--- src/rtl/calc_pkg.sv ---
// Shared status codes, command codes and sequencer state encoding for the
// keypad-to-core command path.
package calc_pkg;

    localparam logic [1:0] ST_ERROR = 2'b00;
    localparam logic [1:0] ST_BUSY  = 2'b01;
    localparam logic [1:0] ST_READY = 2'b10;

    localparam logic [3:0] CMD_ADD  = 4'd10;
    localparam logic [3:0] CMD_SUB  = 4'd11;
    localparam logic [3:0] CMD_MUL  = 4'd12;
    localparam logic [3:0] CMD_NOP  = 4'd13;
    localparam logic [3:0] CMD_EQ   = 4'd14;
    localparam logic [3:0] CMD_BKSP = 4'd15;

    typedef enum logic [2:0] {
        IDLE,
        ISSUE,
        WAIT_BUSY,
        WAIT_READY,
        FAULT
    } seq_state_e;

    // 2'b11 is not a legal core status and is handled like an error.
    function automatic logic is_fault_status(input logic [1:0] status);
        return (status == ST_ERROR) || (status == 2'b11);
    endfunction

endpackage

--- src/rtl/calc_cmd_fifo.sv ---
// DEPTH x 4-bit synchronous FIFO for queued keypad commands, with a
// single-cycle flush that empties it regardless of push/pop.
module calc_cmd_fifo #(
    parameter int DEPTH = 8
) (
    input  logic                     clock,
    input  logic                     reset,
    input  logic                     push,
    input  logic                     pop,
    input  logic                     flush,
    input  logic [3:0]               din,
    output logic [3:0]               dout,
    output logic                     full,
    output logic                     empty,
    output logic [$clog2(DEPTH):0]   count
);

    localparam int AW = $clog2(DEPTH);
    localparam int CW = AW + 1;

    logic [3:0]    mem [DEPTH];
    logic [AW-1:0] wr_ptr;
    logic [AW-1:0] rd_ptr;
    logic          push_ok;
    logic          pop_ok;

    assign full    = (count == CW'(DEPTH));
    assign empty   = (count == '0);
    assign pop_ok  = pop && !empty;
    // A pop frees the slot this push needs, so a full FIFO still accepts.
    assign push_ok = push && (!full || pop_ok);
    assign dout    = mem[rd_ptr];

    always_ff @(posedge clock) begin
        if (push_ok && !flush) begin
            mem[wr_ptr] <= din;
        end
    end

    always_ff @(posedge clock or posedge reset) begin
        if (reset) begin
            wr_ptr <= '0;
            rd_ptr <= '0;
            count  <= '0;
        end else if (flush) begin
            wr_ptr <= '0;
            rd_ptr <= '0;
            count  <= '0;
        end else begin
            if (push_ok) begin
                wr_ptr <= wr_ptr + AW'(1);
            end
            if (pop_ok) begin
                rd_ptr <= rd_ptr + AW'(1);
            end
            case ({push_ok, pop_ok})
                2'b10:   count <= count + CW'(1);
                2'b01:   count <= count - CW'(1);
                default: count <= count;
            endcase
        end
    end

endmodule

--- src/rtl/calc_cmd_sequencer.sv ---
// Queues keypad commands and issues them to the calculator core one at a
// time, pacing on the core's ready/busy handshake and trapping core errors.
//
// state      | meaning
// -----------+-----------------------------------------------------------
// IDLE       | NOP on calc_cmd; pop head when queue non-empty and core ready
// ISSUE      | popped command held on calc_cmd for HOLD_CYCLES cycles
// WAIT_BUSY  | waiting up to BUSY_WINDOW cycles for core to report busy
// WAIT_READY | core busy; waiting for ready, TIMEOUT cycles at most
// FAULT      | core reported error; queue flushed, input blocked until reset
module calc_cmd_sequencer
    import calc_pkg::*;
#(
    parameter int         DEPTH       = 8,
    parameter int         HOLD_CYCLES = 2,
    parameter int         BUSY_WINDOW = 4,
    parameter int         TIMEOUT     = 64,
    parameter logic [3:0] NOP_CMD     = CMD_NOP
) (
    input  logic                     clock,
    input  logic                     reset,
    input  logic                     key_valid,
    input  logic [3:0]               key_cmd,
    output logic                     key_ready,
    input  logic [1:0]               calc_status,
    output logic [3:0]               calc_cmd,
    output logic                     seq_busy,
    output logic [$clog2(DEPTH):0]   fifo_count,
    output logic                     timeout_pulse,
    output logic                     calc_error
);

    localparam int WW = $clog2(BUSY_WINDOW + 1);
    localparam int TW = $clog2(TIMEOUT + 1);

    localparam logic [2:0]    HOLD_LAST = 3'(HOLD_CYCLES);
    localparam logic [WW-1:0] WIN_LAST  = WW'(BUSY_WINDOW - 1);
    localparam logic [TW-1:0] TO_LAST   = TW'(TIMEOUT - 1);

    seq_state_e    state;
    logic [2:0]    hold_cnt;
    logic [WW-1:0] win_cnt;
    logic [TW-1:0] to_cnt;

    logic       fault_in;
    logic       fifo_push;
    logic       fifo_pop;
    logic       fifo_flush;
    logic       fifo_full;
    logic       fifo_empty;
    logic [3:0] fifo_head;

    assign fault_in   = is_fault_status(calc_status);
    assign fifo_flush = fault_in || (state == FAULT);
    assign key_ready  = !reset && !fifo_full && (state != FAULT);
    // NOP keys complete the handshake but never occupy a slot.
    assign fifo_push  = key_valid && key_ready && (key_cmd != NOP_CMD);
    assign fifo_pop   = (state == IDLE) && !fifo_empty && (calc_status == ST_READY);
    assign seq_busy   = (state != IDLE) || !fifo_empty;

    calc_cmd_fifo #(
        .DEPTH (DEPTH)
    ) u_fifo (
        .clock (clock),
        .reset (reset),
        .push  (fifo_push),
        .pop   (fifo_pop),
        .flush (fifo_flush),
        .din   (key_cmd),
        .dout  (fifo_head),
        .full  (fifo_full),
        .empty (fifo_empty),
        .count (fifo_count)
    );

    always_ff @(posedge clock or posedge reset) begin
        if (reset) begin
            state         <= IDLE;
            calc_cmd      <= NOP_CMD;
            timeout_pulse <= 1'b0;
            calc_error    <= 1'b0;
            hold_cnt      <= '0;
            win_cnt       <= '0;
            to_cnt        <= '0;
        end else begin
            timeout_pulse <= 1'b0;
            if (fault_in) begin
                state      <= FAULT;
                calc_error <= 1'b1;
                calc_cmd   <= NOP_CMD;
            end else begin
                case (state)
                    IDLE: begin
                        calc_cmd <= NOP_CMD;
                        if (fifo_pop) begin
                            state    <= ISSUE;
                            calc_cmd <= fifo_head;
                            hold_cnt <= 3'd1;
                        end
                    end
                    ISSUE: begin
                        if (hold_cnt >= HOLD_LAST) begin
                            state    <= WAIT_BUSY;
                            calc_cmd <= NOP_CMD;
                            win_cnt  <= '0;
                        end else begin
                            hold_cnt <= hold_cnt + 3'd1;
                        end
                    end
                    WAIT_BUSY: begin
                        if (calc_status == ST_BUSY) begin
                            state  <= WAIT_READY;
                            to_cnt <= '0;
                        end else if (win_cnt >= WIN_LAST) begin
                            state <= IDLE;
                        end else begin
                            win_cnt <= win_cnt + WW'(1);
                        end
                    end
                    WAIT_READY: begin
                        if (calc_status == ST_READY) begin
                            state <= IDLE;
                        end else if (to_cnt >= TO_LAST) begin
                            // Hung core: drop the command rather than retry it.
                            timeout_pulse <= 1'b1;
                            state         <= IDLE;
                        end else begin
                            to_cnt <= to_cnt + TW'(1);
                        end
                    end
                    FAULT: begin
                        calc_cmd <= NOP_CMD;
                    end
                    default: begin
                        state    <= IDLE;
                        calc_cmd <= NOP_CMD;
                    end
                endcase
            end
        end
    end

endmodule

--- config.mk ---
export PLATFORM = asap7
export DESIGN_NAME = calc_cmd_sequencer
export DESIGN_NICKNAME = d
export VERILOG_FILES = /design/src/rtl/calc_pkg.sv /design/src/rtl/calc_cmd_fifo.sv /design/src/rtl/calc_cmd_sequencer.sv
export SDC_FILE = /design/constraint.sdc
export NUM_CORES = 1
export LEC_CHECK = 0
export ABC_AREA = 1
export ABC_CLOCK_PERIOD_IN_PS = 630
export BUFFER_PORTS_ARGS = -buffer_cell BUFx2_ASAP7_75t_R
export CAP_MARGIN = 10
export CORE_MARGIN = 0.5
export CORE_UTILIZATION = 55
export CORNER = TC
export CTS_CLUSTER_SIZE = 25
export DETAILED_ROUTE_END_ITERATION = 6
export HOLD_SLACK_MARGIN = 5.0
export PLACE_DENSITY_LB_ADDON = 0.2
export SYNTH_ARGS = -nofsm -noshare
export SYNTH_HDL_FRONTEND = slang
export SYNTH_SLANG_ARGS = --single-unit
export TNS_END_PERCENT = 100
--- constraint.sdc ---
# times in ps, capacitances in fF
create_clock -name clock -period 630 [get_ports clock]
set_clock_uncertainty 10 [all_clocks]
set_input_delay 94.5 -clock clock [delete_from_list [all_inputs] [get_ports clock]]
set_output_delay 94.5 -clock clock [all_outputs]
set_load 1 [all_outputs]
==> run metrics, run 1 <==
outcome completed; RSZ-0062 raised after global routing false; CP Data Required Time 666 ps; final setup vio count 0; endpoint class of the critical path flop; Die Width 10.7 µm; Synth top area share 23.3%; hold_buf cts 0; DIE AREA 115 µm²; Post-Syn Area per Cell 0.131 µm²; first-pass GRT wire length 1460 µm; Ports 21; worst-skew pair later-pin latency 66 ps; cts repair resizes 0; Initial DRC Count 50; Crit Path Max Fanout 12; ys async rst share 50.0%; chip height 10.7 µm; CTS tree built; CP startpoint state[0]$_DFFE_PP0P_; Unique masters post-synth 35; largest net degree at the start of global routing 33; Num Clock Sinks 64; sequential share of the synthesized area 41.3%; Slew @ Worst Pin 139 ps; most numerous cell in the Yosys netlist AO21x1; # DRC 0; Reg2Reg Capture Point u_fifo.count[2]$_DFFE_PP0P_; most common flop cell mapped by yosys DFFHQNx1; Synth Cell Area 52.0 µm²; Detail Route Antenna Nets 0; Final Net Count 460; via/cell ratio 6.66; GRT Util Overall 10.1%; GP Congestion 0.537; Syn-to-layout area delta 11.4%; worst min path class flop to flop; r2r setup slk 209 ps; Power per Cell Area 6000 nW/µm²; clock-pin slew on the worst setup and hold paths 35 ps; warnings from Yosys 1; n_diodes 0; Final Cycle Share 66.9%; DRT Pass-1 Iters 3; r2r startpoint state[0]$_DFFE_PP0P_; min cycle time layout 421 ps; Routed WL 876 µm; share of post-route cells with drive strength above 1 14.7%; Relative slew margins 56.5%; area of the core 91.3 µm²; routed vias 3,494; H-tree levels 3; post-CTS setup buffers 0; wire per inst 1.67 µm; Setup WS post-layout 209 ps; clk root buf BUFx2; maxcap violations 0; gate count after technology mapping 396; ranking of synthesized cells by area DFFASRHQNx1 (23%), DFFHQNx1 (18%), OAI21x1 (11%); startpoint of the worst hold path u_fifo.mem[2][3]$_DFFE_PP_; hpwl dp 651 µm; via count of the first global-routing pass 3,264; num rows 35; synth cell count leaders AO21x1 (65), INVx1 (55), NAND2x1 (55), OAI21x1 (49); GRT overflow 0; worst setup path end u_fifo.count[2]$_DFFE_PP0P_; leakage power 46.3 nW; Hold Fails Final Rpt 0; Slew Limit Fails 0; #FFs+latches synth 64; cts bufs inserted 9; Peak Freq 2370 MHz; area leader, netlist DFFASRHQNx1; pre-CTS setup slack 188 ps; buffers added on ports 20; Peak VDD IR 0.00214 V; clk buf depth 2; Initial Utilization 57.0%; CP Launch Type flop; R2R depth 10; Crit path arrival time 457 ps; CP Class flop to flop; final setup TNS 0 ps
## cell families after synthesis
| family | synth area share [%] |
|---|---|
| buf+inv | 6.56 |
| xor+xnor | 2.16 |
| compound gates | 27.0 |
| other cells | 0.0841 |
| flops | 41.3 |
| simple gates | 22.5 |
| fa+ha+maj | 0.392 |
## cells in the final DEF, fill, tap and decap left out, drive strengths merged
master and instances:
OR5 1, AO22 1, OA22 3, OR4 5, BUF 32, DFFASRHQN 32, INV 63, AOI221 1
DFFHQN 32, NAND3 2, OR3 12, AOI211 3, AOI21 9, AO32 1, AND2 3, NAND2 60
AND3 7, OA21 2, NOR2 31, NOR3 1, XNOR2 3, TIEHI 32, AO21 65, FA 1
XOR2 4, OAI21 49
## report_power, final
group	total [W]	switching [W]	internal, W
clock	0.0000897	0.0000490	0.0000407
combinational	0.000104	0.0000622	0.0000417
sequential	0.000154	0.0000223	0.000132
total	0.000347	0.000133	0.000214
## worst max-delay path, stage by stage, from the launching register on
cell         delay, ps
DFFASRHQNx1         99
NAND2x2             37
NOR2x1              21
NAND2x1             61
NOR2x1              36
INVx1               27
FAx1                24
XNOR2x2             37
AND3x1              27
OAI21x1             12
OAI21x1             11
## registers in the layout, indices dropped and copies added, names as in the netlist
signal and count:
timeout_pulse 1, win_cnt 3, u_fifo.rd_ptr 3, u_fifo.wr_ptr 3, hold_cnt 3, calc_error 1, to_cnt 7, u_fifo.count 4
u_fifo.mem 32, state 3, calc_cmd 4
## per-layer routing
layer	part of all wire [%]	routed length (µm)	vias to the layer above	track usage, %
M2	41	356	1957	24.0
M7	0	0	-	0
M4	6.8	60	20	2.92
M3	51	447	140	20.6
M6	0	0	0	0
M5	1.3	11	0	1.76
M1	-	-	1377	-
## per-stage QoR
step	instances	area, µm²	hold WS, ps	power [W]	util, %
after global placement	509	56.2	40.6	0.000261	61.5
after floorplan	427	53.4	39.3	0.000248	-
after detailed placement	509	56.2	41.2	0.000262	61.5
after global routing	525	57.9	40.1	0.000358	63.4
final	525	57.9	39.8	0.000347	63.4
after CTS	525	57.9	39.7	0.000348	63.4
## worst min path at each step
stage | cells after the start | endpoint | slack (ps)
finish | 1 | u_fifo.mem[2][3]$_DFFE_PP_ | 40
global route | 3 | u_fifo.mem[0][1]$_DFFE_PP_ | 40
CTS | 1 | u_fifo.mem[6][1]$_DFFE_PP_ | 40
detailed placement | 1 | u_fifo.mem[2][0]$_DFFE_PP_ | 41
global placement | 1 | u_fifo.mem[1][2]$_DFFE_PP_ | 41
floorplan | 1 | u_fifo.mem[6][1]$_DFFE_PP_ | 39
## layout make-up
cell class              count  area, µm²
clock buffers              11       1.30
clock inverters             5      0.437
tie cells                  32       1.40
multi-input cells         264       27.1
fillers                   521       33.4
flip-flops and latches     64       21.5
repair buffers             21       1.55
inverters                  58       2.65
well taps                  70       2.04
Note: power is estimated with default switching activity, not from simulation.
==> inputs of run 2 (changes only) <==
--- a/config.mk
+++ b/config.mk
@@ -5,8 +5,8 @@
 export SDC_FILE = /design/constraint.sdc
 export NUM_CORES = 1
 export LEC_CHECK = 0
-export ABC_AREA = 1
-export ABC_CLOCK_PERIOD_IN_PS = 630
+export ABC_AREA = 0
+export ABC_CLOCK_PERIOD_IN_PS = 430
 export BUFFER_PORTS_ARGS = -buffer_cell BUFx2_ASAP7_75t_R
 export CAP_MARGIN = 10
 export CORE_MARGIN = 0.5
==> constraint.sdc (replaced) <==
# times in ps, capacitances in fF
create_clock -name clock -period 430 [get_ports clock]
set_clock_uncertainty 10 [all_clocks]
set_input_delay 64.5 -clock clock [delete_from_list [all_inputs] [get_ports clock]]
set_output_delay 64.5 -clock clock [all_outputs]
set_load 1 [all_outputs]
==> run 2 against run 1 <==
Effect of this change:
- register-to-register slack worse by 160 ps
- clock-buffer cell count stayed put
- routed wire length shrank 5.9%
- fmax rose by 12%
- die area down 5.0%
- global-route usage decreased by 0.54 points
- non-clock buffer count grew 7
- critical path depth down 1
- synthesized cell count fell by 5.6%
- largest cell class unchanged
- largest power group unchanged
==> run metrics, run 2 <==
R2R depth 9; Syn-to-layout area delta 11.2%; Slew @ Worst Pin 101 ps; share of post-route cells with drive strength above 1 29.1%; Detail Route Antenna Nets 0; Peak VDD IR 0.00195 V; Largest register FFs 32; endpoint class of the critical path flop; # fillers 477; chip height 10.5 µm; Area after DPL 52.9 µm²; pre-CTS setup slack 53.9 ps; clk root buf BUFx2; CP Class flop to flop; Routed WL 824 µm; leakage power 49.4 nW; cts repair resizes 0; Synth top area share 24.7%; startpoint of the worst hold path calc_status[0]; Initial DRC Count 57; fin cells 498; Unique masters post-synth 31; area leader, netlist DFFASRHQNx1; placed instance count 482; outcome completed; Relative slew margins 68.5%; M3 usage 19.0%; gr busiest metal M2; worst min path class input port to flop; final non-filler cell area 54.6 µm²; hold endpoint timeout_pulse$_DFF_PP0_; Top reg by flops u_fifo.mem; Initial Utilization 57.0%; CP Data Required Time 468 ps; M2 Use GR 22.9%; r2r setup slk 53 ps; # DRC 0; Worst Hold Depth 2; Post-Syn Area per Cell 0.131 µm²; sequential share of the synthesized area 43.7%; synth cell count leaders INVx1 (54), NAND2x1 (42), DFFASRHQNx1 (32), DFFHQNx1 (32); DRT Pass-1 Iters 3; GRT overflow 0; #FFs+latches synth 64; CTS tree built; most numerous cell in the Yosys netlist INVx1; gate count after technology mapping 374; area of the core 86.3 µm²; clk buf depth 2; num rows 34; hold_buf cts 0; Die Width 10.5 µm; n_diodes 0; Power per Cell Area 5250 nW/µm²; cts bufs inserted 9; Reg2Reg Capture Point u_fifo.count[2]$_DFFE_PP0P_; ys async rst share 50.0%; H-tree levels 3; worst-skew pair later-pin latency 65 ps; Setup WS post-layout 53.2 ps; Num Clock Sinks 64; Final Cycle Share 87.6%; most frequent cells in the layout INVx1 (53), NAND2x1 (42), DFFASRHQNx1 (32), TIEHIx1 (32), DFFHQNx1 (32); clock-pin slew on the worst setup and hold paths 36 ps; grt M4 use 2.02%; most common flop cell mapped by yosys DFFHQNx1; Ports 21; biggest regs u_fifo.mem: 32 flops, to_cnt: 7 flops; Peak Freq 2650 MHz; CP Launch Type flop; min cycle time layout 377 ps; hpwl dp 591 µm; buffers added on ports 20; GP Congestion 0.536; post-CTS setup buffers 0; final setup TNS 0 ps; wire per inst 1.65 µm; commonest non-fill, non-tap cell in the layout INVx1; Crit Path Max Fanout 7; via/cell ratio 6.65; maxcap violations 0; Hold Fails Final Rpt 0; GRT Util Overall 9.55%; RSZ-0062 raised after global routing false; final setup vio count 0; Final Net Count 435; via count of the first global-routing pass 2,970; ranking of synthesized cells by area DFFASRHQNx1 (25%), DFFHQNx1 (19%), NAND2x1 (7.5%); routed vias 3,312; r2r startpoint state[0]$_DFFE_PP0P_; Synth Cell Area 49.1 µm²; warnings from Yosys 1; first-pass GRT wire length 1330 µm; Slew Limit Fails 0; Crit path arrival time 415 ps; largest net degree at the start of global routing 35; DIE AREA 109 µm²
==> run 2: worst max path at each step <==
stage / startpoint / to / slack (ps) / depth (start not counted)
2_1_floorplan: reset / u_fifo.count[2]$_DFFE_PP0P_ / 52 / 9
3_3_place_gp: calc_status[0] / u_fifo.mem[4][3]$_DFFE_PP_ / 55 / 8
3_5_place_dp: calc_status[0] / u_fifo.mem[4][3]$_DFFE_PP_ / 54 / 8
4_1_cts: state[0]$_DFFE_PP0P_ / u_fifo.count[2]$_DFFE_PP0P_ / 56 / 9
5_1_grt: state[0]$_DFFE_PP0P_ / u_fifo.count[2]$_DFFE_PP0P_ / 46 / 9
6_report: state[0]$_DFFE_PP0P_ / u_fifo.count[2]$_DFFE_PP0P_ / 53 / 9
==> run 2: metal layers <==
metal | wire, µm | vias to the layer above
M1 | - | 1307
M2 | 337 | 1831
M3 | 410 | 151
M4 | 58 | 23
M5 | 17 | 0
M6 | 0 | 0
M7 | 0 | -
==> run 2: cells by family after synthesis <==
logic type	share of synthesized area (%)
buffers and inverters	8.49
AOI/OAI and AO/OA	20.0
and+or+nand+nor	24.4
adders and majority gates	0.415
DFF	43.7
xor gates and xnor gates	2.94
other	0.0890
==> run 2: where the power goes <==
| part | switching (W) | total, W | internal (W) | leakage [nW] |
|---|---|---|---|---|
| clock | 0.0000718 | 0.000131 | 0.0000596 | 2.15 |
| combinational | 0.00000826 | 0.0000106 | 0.00000234 | 35.2 |
| sequential | 0 | 0.000145 | 0.000145 | 12.1 |
| total | 0.0000801 | 0.000287 | 0.000207 | 49.4 |
==> run 2: final cells by class <==
type                       instances  area [µm²]  share of cell area [%]
inverter                          55        2.43                    4.46
tap                               68        1.98                    3.63
multi-input combinational        235        23.5                    42.9
tie                               32        1.40                    2.56
sequential                        64        21.5                    39.3
clock inverter                     5       0.437                   0.801
timing repair buffer              28        2.16                    3.95
clock buffer                      11        1.30                    2.38
==> run 2: per-stage QoR <==
stage	power (W)	hold slack [ps]	utilization, %
after floorplan	0.000159	43.9	-
after global placement	0.000162	45.9	61.3
after detailed placement	0.000162	45.3	61.3
after CTS	0.000286	10.2	63.3
after global routing	0.000293	7.74	63.3
final	0.000287	10.8	63.3
==> run 2: worst max-delay path, cell delays in order, from the launching register on <==
cell,delay [ps]
DFFASRHQNx1,88
NAND2x1,22
OR5x1,56
AO31x2,28
FAx1,25
INVx1,12
OR5x1,44
OA22x2,27
XNOR2x2,28
AND2x2,19
